## config.mk

```make
export PLATFORM = ihp-sg13g2
export DESIGN_NAME = acc9_integrator
export DESIGN_NICKNAME = d
export VERILOG_FILES = /design/src/rtl/acc9_pkg.sv /design/src/rtl/acc9_clamp.sv /design/src/rtl/acc9_integrator.sv
export SDC_FILE = /design/constraint.sdc
export NUM_CORES = 1
export LEC_CHECK = 0
export BUFFER_PORTS_ARGS = -buffer_cell sg13g2_buf_4
export CAP_MARGIN = 25
export CORE_MARGIN = 20
export CORE_UTILIZATION = 50
export CTS_CLUSTER_SIZE = 8
export DETAILED_ROUTE_END_ITERATION = 7
export PLACE_DENSITY = 0.76
export SLEW_MARGIN = 20
export SYNTH_ARGS = -nofsm -noshare
export SYNTH_HDL_FRONTEND = slang
export SYNTH_SLANG_ARGS = --single-unit
```

## constraint.sdc

```tcl
create_clock -name clk -period 1.7 [get_ports clk]
set_clock_uncertainty 0.1 [all_clocks]
set_input_delay 0.34 -clock clk [delete_from_list [all_inputs] [get_ports clk]]
set_output_delay 0.34 -clock clk [all_outputs]
set_load 0.01 [all_outputs]
```

## src/rtl/acc9_pkg.sv

```systemverilog
// Shared widths and FSM state type for the 9-bit delta integrator.
package acc9_pkg;

    localparam int ACC_W    = 9;
    localparam int SUM_W    = 11;
    localparam int SATCNT_W = 8;

    typedef enum logic {
        EMPTY = 1'b0,
        FULL  = 1'b1
    } state_e;

endpackage

```

## src/rtl/acc9_clamp.sv

```systemverilog
// Combinational clamp of an 11-bit signed sum into the unsigned range [min_val, max_val],
// with flags telling which bound was hit.
module acc9_clamp
    import acc9_pkg::*;
(
    input  logic signed [SUM_W-1:0] sum,
    input  logic        [ACC_W-1:0] min_val,
    input  logic        [ACC_W-1:0] max_val,
    output logic        [ACC_W-1:0] result,
    output logic                    hi,
    output logic                    lo
);

    logic signed [SUM_W-1:0] min_s;
    logic signed [SUM_W-1:0] max_s;

    assign min_s = $signed({2'b00, min_val});
    assign max_s = $signed({2'b00, max_val});

    always_comb begin
        result = sum[ACC_W-1:0];
        hi     = 1'b0;
        lo     = 1'b0;
        if (sum > max_s) begin
            result = max_val;
            hi     = 1'b1;
        end else if (sum < min_s) begin
            result = min_val;
            lo     = 1'b1;
        end
    end

endmodule

```

## src/rtl/acc9_integrator.sv

```systemverilog
// Integrates signed 9-bit deltas into a clamped unsigned 9-bit command with valid/ready on both sides.
// Define ACC9_WRAP_EN for modulo-512 delta updates (sat_cnt then counts wrap events).
module acc9_integrator
    import acc9_pkg::*;
#(
    parameter logic [ACC_W-1:0] MIN_VAL  = 9'd0,
    parameter logic [ACC_W-1:0] MAX_VAL  = 9'd511,
    parameter logic [ACC_W-1:0] INIT_VAL = 9'd0
) (
    input  logic                       clk,
    input  logic                       rst_n,
    input  logic signed [ACC_W-1:0]    delta,
    input  logic                       in_valid,
    output logic                       in_ready,
    input  logic                       load,
    input  logic        [ACC_W-1:0]    load_val,
    output logic        [ACC_W-1:0]    acc_out,
    output logic                       out_valid,
    input  logic                       out_ready,
    output logic                       sat_hi,
    output logic                       sat_lo,
    output logic        [SATCNT_W-1:0] sat_cnt
);

    state_e                 state_q, state_d;
    logic [ACC_W-1:0]       acc_q, acc_d;
    logic                   sat_hi_q, sat_hi_d;
    logic                   sat_lo_q, sat_lo_d;
    logic [SATCNT_W-1:0]    sat_cnt_q, sat_cnt_d;

    logic                   accept;
    logic                   produce;
    logic signed [SUM_W-1:0] sum;
    logic signed [SUM_W-1:0] load_sum;
    logic [ACC_W-1:0]       ld_res;
    logic                   ld_hi, ld_lo;

    function automatic logic [SATCNT_W-1:0] sat_inc(input logic [SATCNT_W-1:0] c);
        return (c == {SATCNT_W{1'b1}}) ? c : c + SATCNT_W'(1);
    endfunction

    assign in_ready = (state_q == EMPTY) | out_ready;
    assign accept   = in_valid & in_ready;

    assign sum      = $signed({2'b00, acc_q}) + $signed({{2{delta[ACC_W-1]}}, delta});
    assign load_sum = $signed({2'b00, load_val});

    acc9_clamp u_load_clamp (
        .sum     (load_sum),
        .min_val (MIN_VAL),
        .max_val (MAX_VAL),
        .result  (ld_res),
        .hi      (ld_hi),
        .lo      (ld_lo)
    );

`ifdef ACC9_WRAP_EN
    logic wrapped;
    assign wrapped = (sum[SUM_W-1:ACC_W] != 2'b00);
`else
    logic [ACC_W-1:0] dlt_res;
    logic             dlt_hi, dlt_lo;

    acc9_clamp u_delta_clamp (
        .sum     (sum),
        .min_val (MIN_VAL),
        .max_val (MAX_VAL),
        .result  (dlt_res),
        .hi      (dlt_hi),
        .lo      (dlt_lo)
    );
`endif

    // A load wins over a same-cycle delta; the delta is still handshaken but dropped.
    always_comb begin
        acc_d     = acc_q;
        sat_hi_d  = sat_hi_q;
        sat_lo_d  = sat_lo_q;
        sat_cnt_d = sat_cnt_q;
        produce   = 1'b0;
        if (load) begin
            produce  = 1'b1;
            acc_d    = ld_res;
            sat_hi_d = ld_hi;
            sat_lo_d = ld_lo;
        end else if (accept) begin
            produce = 1'b1;
`ifdef ACC9_WRAP_EN
            acc_d    = sum[ACC_W-1:0];
            sat_hi_d = 1'b0;
            sat_lo_d = 1'b0;
            if (wrapped) begin
                sat_cnt_d = sat_inc(sat_cnt_q);
            end
`else
            acc_d    = dlt_res;
            sat_hi_d = dlt_hi;
            sat_lo_d = dlt_lo;
            if (dlt_hi | dlt_lo) begin
                sat_cnt_d = sat_inc(sat_cnt_q);
            end
`endif
        end
    end

    always_comb begin
        state_d = state_q;
        case (state_q)
            EMPTY:   if (produce) state_d = FULL;
            FULL:    if (out_ready && !produce) state_d = EMPTY;
            default: state_d = EMPTY;
        endcase
    end

    // Output register stage: result visible one edge after accept or load.
    always_ff @(posedge clk) begin
        if (!rst_n) begin
            state_q   <= EMPTY;
            acc_q     <= INIT_VAL;
            sat_hi_q  <= 1'b0;
            sat_lo_q  <= 1'b0;
            sat_cnt_q <= '0;
        end else begin
            state_q   <= state_d;
            acc_q     <= acc_d;
            sat_hi_q  <= sat_hi_d;
            sat_lo_q  <= sat_lo_d;
            sat_cnt_q <= sat_cnt_d;
        end
    end

    assign acc_out   = acc_q;
    assign out_valid = (state_q == FULL);
    assign sat_hi    = sat_hi_q;
    assign sat_lo    = sat_lo_q;
    assign sat_cnt   = sat_cnt_q;

endmodule

```

## After elaboration in Yosys (flattened, before gate mapping)

Cells that the tools add are included.

- Add/subtract/negate cells: 2
- $lt $le $gt $ge: 4
- Equal/unequal tests: 1
- Muxes and demuxes: 21
- Bitwise logic cells: 6
- Reductions and logical operators: 4

Operators by type and width:

| cell | count |
|---|---|
| 9-bit 2-to-1 mux | 6 |
| 1-bit 2-to-1 mux | 14 |
| 10-bit by 9-bit adder with 11-bit output | 1 |
| 11-bit by 10-bit greater-than comparator with 1-bit output, second input constant | 1 |
| 11-bit by 1-bit < comparator with 1-bit output, second input constant | 1 |
| 9-bit greater-than comparator, second input constant | 1 |
| 9-bit by 1-bit < comparator with 1-bit output, second input constant | 1 |
| 8-bit by 1-bit adder with 8-bit output, second input constant | 1 |
| 8-bit == test, second input constant | 1 |
| 4-bit AND reduction | 1 |
| 1-bit NOT | 3 |
| 1-bit bitwise OR | 2 |
| 1-bit one-hot mux with 2 select lines | 1 |
| 2-bit nonzero test | 1 |
| 1-bit AND | 1 |
| 1-bit logical AND | 1 |
| 1-bit zero test | 1 |

- Flip-flop bits (word level): 20
- Output and inout port bits: 21
- Word-level logic and storage cells: 43

## Depth between registers and ports, before layout

Gate-level depths: netlist of the first run.

- Word-level depth: 9
- Depth in mapped cells: 8
- Gate-level depth less buffers: 7

## Hierarchy

From an unflattened synthesis of the first run, not the netlist that was laid out.

- Cells, all modules: 346
- Area, all modules: 4,430.7 um^2

Modules (own cells, without submodules):

| module | times used | cells each | area an instance (um^2) |
|---|---|---|---|
| acc9_integrator | 1 | 162 | 2,456.7 |
| acc9_clamp | 2 | 92 | 987.0 |

## Least setup slack after synthesis of the first run

OpenSTA, ideal clock, no wires.

- Path kind: input-to-reg
- Start: input port delta[0]
- End: register sat_cnt_q[1], in the netlist sat_cnt[1]
- Library setup time: 0.122 ns
- Arrival: 1.315 ns
- Path slack: 0.163 ns
- Stages on the path: 7
- Buffers on the path: 0
- Path through: nand2_2 -> or3_1 -> a21o_2 -> a21oi_2 -> mux2_2 -> nor2b_2 -> mux2_1

- Word-level cells in the longest chain between the ends: 6

RTL lines:

| element | line | text |
|---|---|---|
| start, declared | acc9_integrator.sv:12 | `input logic signed [ACC_W-1:0] delta,` |
| 10-bit by 9-bit adder with 11-bit output * | acc9_integrator.sv:45 | `assign sum = $signed({2'b00, acc_q}) + $signed({{2{delta[ACC_W-1]}}, delta});` |
| 11-bit by 1-bit < comparator with 1-bit output | acc9_clamp.sv:27 | `end else if (sum < min_s) begin` |
| 1-bit 2-to-1 mux | acc9_clamp.sv:27 |  |
| 1-bit 2-to-1 mux | acc9_clamp.sv:24 | `if (sum > max_s) begin` |
| 1-bit bitwise OR * | acc9_integrator.sv:99 | `if (dlt_hi \| dlt_lo) begin` |
| 4-bit AND reduction (no line) * | - |  |
| end signal, assigned | acc9_integrator.sv:128 | `sat_cnt_q <= sat_cnt_d;` |
| end, declared | acc9_integrator.sv:29 | `logic [SATCNT_W-1:0] sat_cnt_q, sat_cnt_d;` |

Every way passes the cells marked *; elsewhere a longest branch is shown, timed or not.
A chain may end at the register's enable or synchronous reset.

## Final worst setup path of the first run

- Start: register acc_q[0], in the netlist acc_out[0]
- End: register sat_cnt_q[5], in the netlist sat_cnt[5]

- Word-level cells in the longest chain between the ends: 6

RTL lines:

| element | line | text |
|---|---|---|
| start, declared | acc9_integrator.sv:26 | `logic [ACC_W-1:0] acc_q, acc_d;` |
| start signal, assigned | acc9_integrator.sv:119 | `acc_q <= INIT_VAL;` |
| start signal, assigned | acc9_integrator.sv:125 | `acc_q <= acc_d;` |
| 10-bit by 9-bit adder with 11-bit output * | acc9_integrator.sv:45 |  |
| 11-bit by 1-bit < comparator with 1-bit output | acc9_clamp.sv:27 |  |
| 1-bit 2-to-1 mux | acc9_clamp.sv:27 |  |
| 1-bit 2-to-1 mux | acc9_clamp.sv:24 |  |
| 1-bit bitwise OR * | acc9_integrator.sv:99 |  |
| 4-bit AND reduction (no line) * | - |  |

Marks and branches as above.

==> run metrics, run 1 <==
maximum vdd drop 2.68 mV; Die Ht approximately 110 µm; Slew @ Worst Pin about 0.26 ns; routed wire length 5.60 mm; GR Overflow Total 0; critical path, cell by cell nand2_2 > or3_1 > a21o_2 > a21oi_2 > buf_1 > mux2_2 > a21oi_1 > nand2b_1; Post-synth top flop dfrbpq_1; setup slack, reg-to-reg 0.20 ns; Slowest-stage cell, CP dfrbpq_1; P per Cell Area 316 nW/µm²; max incr delay on CP 0.25 ns; synth cell count leaders nand2_1 (30), dfrbpq_1 (20), o21ai_1 (20); Metal3 WL 2.63 mm; Critical Path RT 1.67 ns; Ports 44; Post-Syn Area per Cell 13.6 µm²; P&R area growth vs syn 30.5%; vias in the first global route 1,596; Detailed Place HPWL 4.54 mm; Core ar. 5030 µm²; routed via count approximately 1,500; Synth area leaders dfrbpq_1 (36%), nand2_1 (7.9%), o21ai_1 (6.6%); CTS root buffer buf_4; Metal4 WL post-DR ~97 µm; routability congestion estimate 0.509; Clock Latency Late Sink 0.18 ns; synth warn 1; setup bufs post-CTS 0; CTS Buf Count 5; Seq pwr share 60.4%; Vias/cell approximately 5.6; Internal slightly below 900 µW; FMAX 664 MHz; die area 13,000 µm²; Max-slew headroom 89.7%; most frequent cell after synthesis nand2_1; clock group share of total power 18.6%; crit path kind register to register; largest net degree at the start of global routing 9; Setup TNS 0 ns; startpoint types register; post-CTS resize count 0; Worst Path Buf+Inv 1; Synth Instances 202; Clock Tree Buf Depth 2; # hold bufs at CTS 0; Clk pin slew, worst setup/hold paths 0.04 ns; post-synth top area cell dfrbpq_1; mapped cell area 2750 µm²; Hold/Removal Path Class register to register; iteration-0 DRC count of the detailed router 47; fraction of layout cells with a size suffix above 1 roughly 22%; # setup viols final 0; clk sinks 20; Residual DRC 0; Die Width 114 µm; period utilization between 80% and 90%; Pwr Total 1140 µW; post-synthesis sequential area ratio 35.6%; routed length on Metal2 ~2.9 mm; crit-path leading delay family compound AO/OA/AOI/OAI gates; Crit Path Max Fanout 5; initial antenna violation count 0; synthesis-stage register bit count 20; Netlist cell types 34; Rows 18; Final Critical Period 1.50 ns; H-tree depth 2; IO Port Bufs 43; CP Capture Type register; Switch Pwr 243 µW; Logic pwr share approximately a fifth; max-slew violation count 0; status complete, no violations; TritonCTS clock tree built; Antenna Nets Post-Route 0; number of iterations in the first detailed-routing pass 4; Fin. Hold Viols 0; global-route wire length before repair 9.21 mm; total leakage power 0.106 µW; RSZ-0062 raised after global routing no; post-synth top area share a little over a third; Antenna diodes 0; arrival time at the worst endpoint around 1.5 ns; Nets 298; # Taps 0; initial core utilization 54.8%; Avg WL per Cell 20.5 µm; Max Cap Viol 0; max-fanout violation count 0; post-layout util 71.5%; Tot GR Track Use 6.32%; sw frac between 20% and 30%
## per-layer routing
layer	part of all wire [%]	global-route usage, %	vias to the layer above
Metal5	0	0	-
Metal4	1.7	0	0
Metal3	47	10.8	33
Metal2	51	14.9	659
Metal1	-	-	847
## layout by cell type, fill, tap and decap left out, types with 6 or more instances in the layout
cell type | Yosys | layout
dfrbpq_1 | 20 | 20
nand2_1 | 30 | 30
nor2_1 | 17 | 17
o21ai_1 | 20 | 20
nor3_1 | 6 | 6
and2_1 | 8 | 8
tiehi | 1 | 20
xnor2_1 | 6 | 6
a21o_1 | 6 | 6
nor2b_1 | 6 | 6
a21oi_1 | 13 | 13
buf_4 | 1 | 48
inv_1 | 6 | 6
nand3_1 | 14 | 14
buf_1 | 4 | 10
## worst reg2reg max path, stage delays in order, from the launching register on
cell	delay, ns
dfrbpq_1	0.25
nand2_2	0.09
or3_1	0.17
a21o_2	0.16
a21oi_2	0.11
buf_1	0.16
mux2_2	0.21
a21oi_1	0.07
nand2b_1	0.07
## area by class of cell
| type | count | area [µm²] |
|---|---|---|
| multi-input cells | 169 | 1670 |
| clock buffers | 5 | 72.6 |
| repair buffers | 53 | 697 |
| flip-flops and latches | 20 | 980 |
| inverters | 6 | 32.7 |
| fillers | 279 | 1440 |
| tie cells | 20 | 145 |
## state kept, by name, summed over array words and instances, names as in the netlist
signal and count:
out_valid 1, sat_lo 1, acc_out 9, sat_cnt 8, sat_hi 1
## worst paths after layout
| check | endpoint | cells past startpoint | start |
|---|---|---|---|
| worst max-delay path | sat_cnt[5] | 8 | acc_out[0] |
| worst min-delay path | sat_hi | 2 | sat_hi |
| worst max register to register | sat_cnt[5] | 8 | acc_out[0] |
| worst min register to register | sat_hi | 2 | sat_hi |
## kinds of logic (layout without fill, tap and decap cells)
| kind of cell | after synthesis | after routing | share of synthesized area [%] |
|---|---|---|---|
| AO/OA/AOI/OAI | 47 | 47 | 17.5 |
| XOR/XNOR | 10 | 10 | 5.27 |
| buffers and inverters | 12 | 64 | 3.62 |
| flip-flops | 20 | 20 | 35.6 |
| multiplexers | 6 | 6 | 4.22 |
| other | 1 | 20 | 0.264 |
| AND/OR/NAND/NOR | 106 | 106 | 33.6 |
## metrics by stage
| stage | hold WS, ns | setup slack (ns) | area [µm²] | instances |
|---|---|---|---|---|
| after floorplan | 0.199 | 0.163 | 2890 | 221 |
| after global placement | 0.200 | 0.0868 | 3520 | 268 |
| after detailed placement | 0.193 | 0.0597 | 3520 | 268 |
| after CTS | 0.206 | 0.195 | 3590 | 273 |
| after global routing | 0.234 | 0.0652 | 3590 | 273 |
| final | 0.206 | 0.195 | 3590 | 273 |
## power by group through the flow
stage | sequential [µW] | clock (µW) | combinational, µW
2_1_floorplan | 691 | 0 | 147
3_3_place_gp | 692 | 0 | 236
3_5_place_dp | 692 | 0 | 238
4_1_cts | 685 | 219 | 239
5_1_grt | 688 | 239 | 266
6_report | 685 | 211 | 239
(Power assumes the default switching activity.)
==> run 2, diff against run 1 <==
- ABC_AREA: not set -> 1
- PLACE_DENSITY: 0.76 -> 0.77
==> run 2 against run 1 <==
  * Critical path depth up 10
  * Clock power down 23%
  * Count of clock-buffer cells in the layout unchanged
  * Area after synthesis down 12%
  * Highest routed layer unchanged
==> run metrics, run 2 <==
status complete, no violations; IO Port Bufs 43; initial antenna violation count 0; reg2reg start acc_out[2]; vias in the first global route 1,368; Ports 44; P per Cell Area 312 nW/µm²; Worst Setup SP acc_out[2]; Detailed Place HPWL 4.23 mm; # Taps 0; P&R area growth vs syn 44.5%; mapped cell area approximately 2400 µm²; # setup viols final 0; Max Cap Viol 0; Crit Path Max Fanout 4; max reg flops 9; most frequent cell after synthesis nand2_1; Antenna Nets Post-Route 0; commonest non-fill, non-tap cell in the layout buf_4; Clock Tree Buf Depth 2; post-synth top area share 40.6%; Setup TNS 0 ns; RSZ-0062 raised after global routing yes; Max-slew headroom 91.8%; Slowest-stage cell, CP dfrbpq_1; most used cell, CP nand2_2; max-fanout violation count 0; Post-synth top flop dfrbpq_1; Residual DRC 0; Die Ht 109 µm; Metal4 WL post-DR roughly 100 µm; Critical Path RT 1.68 ns; Synth Instances 181; post-synthesis sequential area ratio 40.6%; total leakage power 0.0841 µW; Metal3 WL 2.22 mm; critical path, cell by cell xor2_1 > nand2_2 > nand2_2 > nand2_2 > nand2_2 > nand2_2 > nand2_2 > nand2_2 > nand2_2 > nand2_2 > nand2_2 > nand2_2 > nand3_1 > nand2_2 > buf_8 > nand2_2 > nand2_2 > nor2_2; Hold Path Origin rst_n; max-slew violation count 0; CTS Buf Count 5; setup ws final about 0.023 ns; Vias/cell 5.00; synthesis-stage register bit count 20; Nets 300; arrival time at the worst endpoint 1.66 ns; Design Area, Final 3490 µm²; CP Capture Type register; largest net degree at the start of global routing 9; Hold/Removal Path Class input pin to register; GR Overflow Total 0; Tot GR Track Use 6.22%; Post-Syn Area per Cell 13.3 µm²; max incr delay on CP 0.23 ns; routed length on Metal2 2.95 mm; commonest cells after routing, fill and taps aside buf_4 (43), nand2_1 (28), buf_1 (28), a21oi_1 (24); Die Width 109 µm; maximum vdd drop 4.81 mV; Cell Area, Placed between 3000 and 4000 µm²; synth warn 1; Final Critical Period ~1.7 ns; WHS 0.199 ns; Netlist cell types 23; routed wire length 5.26 mm; global-route wire length before repair 8.35 mm; clk sinks 20; Core ar. 4440 µm²; DP Worst Slack -0.189 ns; Clock Latency Late Sink 0.20 ns; Worst Path Buf+Inv 1; H-tree depth 2; TritonCTS clock tree built; routed via count 1,375; routability congestion estimate 0.525; startpoint types register; Clk pin slew, worst setup/hold paths 0.06 ns; Fin. Hold Viols 0; initial core utilization 54.4%; crit-path leading delay family simple AND/OR/NAND/NOR gates; Synth area leaders dfrbpq_1 (41%), a21oi_1 (10%), nand2_1 (9.6%); period utilization 98.7%; synth cell count leaders nand2_1 (32), a21oi_1 (27), dfrbpq_1 (20); fraction of layout cells with a size suffix above 1 31.3%; crit path kind register to register; post-synth top area cell dfrbpq_1; Rows 17; FMAX 596 MHz; iteration-0 DRC count of the detailed router 61; Slew @ Worst Pin 0.205 ns; CTS root buffer buf_2; post-layout util 78.6%; die area 12,000 µm²; Antenna diodes 0; number of iterations in the first detailed-routing pass 4; Avg WL per Cell 19.1 µm
[run 2: layout make-up]
class | instances | area [µm²]
inverters | 16 | 87.1
clock buffers | 5 | 45.4
fillers | 207 | 953
flip-flops and latches | 20 | 983
tie cells | 20 | 145
multi-input cells | 140 | 1340
repair buffers | 74 | 884
[run 2: layer usage]
| layer | part of all wire (%) | global-route usage [%] |
|---|---|---|
| Metal2 | 56 | 15.6 |
| Metal3 | 42 | 10.0 |
| Metal4 | 1.9 | 0 |
| Metal5 | 0 | 0 |
[run 2: report_power, final]
part	internal, µW	switching, µW
registers	665	17.3
clock network	58.8	105
logic	128	117
[run 2: worst register-to-register path: stages, from the launching register on]
cell and delay [ns]:
dfrbpq_1 0.23, xor2_1 0.18, nand2_2 0.10, nand2_2 0.05, nand2_2 0.06, nand2_2 0.04
nand2_2 0.06, nand2_2 0.04, nand2_2 0.05, nand2_2 0.04, nand2_2 0.05, nand2_2 0.05
nand2_2 0.07, nand3_1 0.07, nand2_2 0.11, buf_8 0.11, nand2_2 0.05, nand2_2 0.06
nor2_2 0.06
[run 2: stage by stage]
stage / total power [µW] / instances
2_1_floorplan: 813 / 200
4_1_cts: 1080 / 268
5_1_grt: 1140 / 275
3_5_place_dp: 919 / 262
6_report: 1090 / 275
3_3_place_gp: 914 / 262
[run 2: path summary, 6_finish.rpt]
kind                 to  cells past startpoint  slack [ns]
max          sat_cnt[2]                     18        0.02
min          acc_out[0]                      3        0.20
max reg2reg  sat_cnt[2]                     18        0.02
min reg2reg      sat_hi                      2        0.21
[run 2: what timing repair did]
action	in CTS	in global routing
hold endpoints to repair	0	0
pin swaps	0	9
resized for setup	0	13
hold buffers	0	0
setup buffers	1	7
endpoints found under the setup margin	3	17
[run 2: cells by family after synthesis]
group | count (synthesis) | share of synthesized area (%)
compound gates | 39 | 14.9
xor+xnor | 10 | 6.01
buf+inv | 20 | 5.18
flops | 20 | 40.6
other cells | 1 | 0.301
simple gates | 91 | 33.1
==> run 3, diff against run 2 <==
- ABC_AREA: 1 -> not set
- CORE_UTILIZATION: 50 -> 54
- PLACE_DENSITY: 0.77 -> 0.81
==> run 3 against run 2 <==
  * Final cell count decreased by 0.36%
  * Clock power is 33% higher
  * Worst setup slack better by 0.15 ns
  * Sequential cell count is the same
  * Sequential power about the same
  * Register-to-register slack improved by 0.15 ns
  * Die area increased by 3.5%
  * Largest cell class unchanged
==> run metrics, run 3 (same netlist as run 1, synthesis figures left out) <==
dpl cells 269; total leakage power 0.0983 µW; FMAX 654 MHz; status complete, no violations; number of fill cells 240; post-layout util between 70% and 80%; clk sinks 20; routed wire length between 5 and 6 mm; Clk pin slew, worst setup/hold paths 0.04 ns; Antenna diodes 0; Final Critical Period 1.53 ns; number of iterations in the first detailed-routing pass 4; commonest non-fill, non-tap cell in the layout buf_4; max incr delay on CP 0.25 ns; routed length on Metal2 slightly above 3 mm; commonest cells after routing, fill and taps aside buf_4 (48), nand2_1 (30), o21ai_1 (20), dfrbpq_1 (20), tiehi (20); die area ~12,000 µm²; Clock Tree Buf Depth 2; Crit Path Max Fanout 5; CTS Buf Count 5; P per Cell Area ~320 nW/µm²; Avg WL per Cell 20.4 µm; period utilization 90.0%; crit path kind register to register; Core ar. 4830 µm²; Max-slew headroom 91.1%; critical path, cell by cell nand2_2 > or3_1 > a21o_2 > a21oi_2 > buf_1 > mux2_2 > a21oi_1 > nand2b_1; max-slew violation count 0; global-route wire length before repair 9.22 mm; Ports 44; # hold bufs at CTS 0; Worst Path Buf+Inv 1; Critical Path RT 1.66 ns; Nets 299; Die Width 111 µm; Clock Latency Late Sink 0.19 ns; routability congestion estimate 0.510; Tot GR Track Use 6.62%; Setup TNS 0 ns; post-CTS resize count 0; Die Ht 111 µm; Max Cap Viol 0; largest net degree at the start of global routing 9; initial antenna violation count 0; # Taps 0; routed via count 1,518; H-tree depth 2; max reg flops 9; max-fanout violation count 0; iteration-0 DRC count of the detailed router 65; Detailed Place HPWL 4.57 mm; initial core utilization 57.0%; RSZ-0062 raised after global routing no; Metal4 WL post-DR between 80 and 90 µm; setup bufs post-CTS 0; maximum vdd drop 2.78 mV; Antenna Nets Post-Route 0; startpoint types register; Residual DRC 0; crit-path leading delay family compound AO/OA/AOI/OAI gates; # setup viols final 0; Vias/cell 5.54; fraction of layout cells with a size suffix above 1 21.5%; vias in the first global route between 1,500 and 2,000; P&R area growth vs syn 30.8%; Pwr Total about 1100 µW; setup ws final 0.170 ns; arrival time at the worst endpoint 1.49 ns; Fin. Hold Viols 0; Metal3 WL 2.40 mm; Rows 18; Hold/Removal Path Class register to register; CP Capture Type register; Slew @ Worst Pin 0.222 ns; IO Port Bufs 43; Post-Layout Cell Count 274; DP Worst Slack just under 0.05 ns; TritonCTS clock tree built; Slowest-stage cell, CP dfrbpq_1; CTS root buffer buf_4; GR Overflow Total 0
-- run 3: changes by cell type in the layout (fill, tap and decap cells not counted), moves of 6 or more --
cell | before | now
and2_1 | 0 | 8
o21ai_1 | 11 | 20
buf_2 | 6 | 0
a21oi_1 | 24 | 13
a21o_1 | 0 | 6
buf_1 | 28 | 11
nand2_2 | 20 | 1
inv_1 | 16 | 6
-- run 3: stage by stage --
| step | cell area [µm²] | hold WS [ns] |
|---|---|---|
| 4_1_cts | 3600 | 0.215 |
| 2_1_floorplan | 2890 | 0.199 |
| 5_1_grt | 3600 | 0.222 |
| 3_3_place_gp | 3530 | 0.202 |
| 3_5_place_dp | 3530 | 0.193 |
| 6_report | 3600 | 0.210 |
-- run 3: path summary, 6_finish.rpt --
check	startpoint	endpoint	slack (ns)	depth (start not counted)
max reg2reg	acc_out[0]	sat_cnt[5]	0.17	8
min	sat_hi	sat_hi	0.21	2
min reg2reg	sat_hi	sat_hi	0.21	2
max	acc_out[0]	sat_cnt[5]	0.17	8
-- run 3: worst reg2reg max path, delay by kind of cell, from the launching register on --
kind / cells / stage delay [ns]
AO/OA/AOI/OAI: 3 / 0.35
buffers and inverters: 1 / 0.16
flip-flops: 1 / 0.25
multiplexers: 1 / 0.21
AND/OR/NAND/NOR: 3 / 0.34
-- run 3: report_power, final --
part / internal, µW / switching, µW / total, µW
Clock: 108 / 107 / 216
Sequential: 663 / 22.8 / 685
Combinational: 122 / 118 / 240
-- run 3: per-layer routing --
metal	vias up	part of all wire, %	track usage, %
Metal1	846	-	-
Metal2	654	56	18.0
Metal3	18	43	9.63
Metal4	0	1.5	0
Metal5	-	0	0
-- run 3: final cells by class --
class | instances | area [µm²] | share of cell area [%]
Tie cell | 20 | 145 | 4.03
Multi-Input combinational cell | 169 | 1670 | 46.3
Sequential cell | 20 | 980 | 27.2
Inverter | 6 | 32.7 | 0.907
Timing Repair Buffer | 54 | 704 | 19.5
Clock buffer | 5 | 72.6 | 2.02
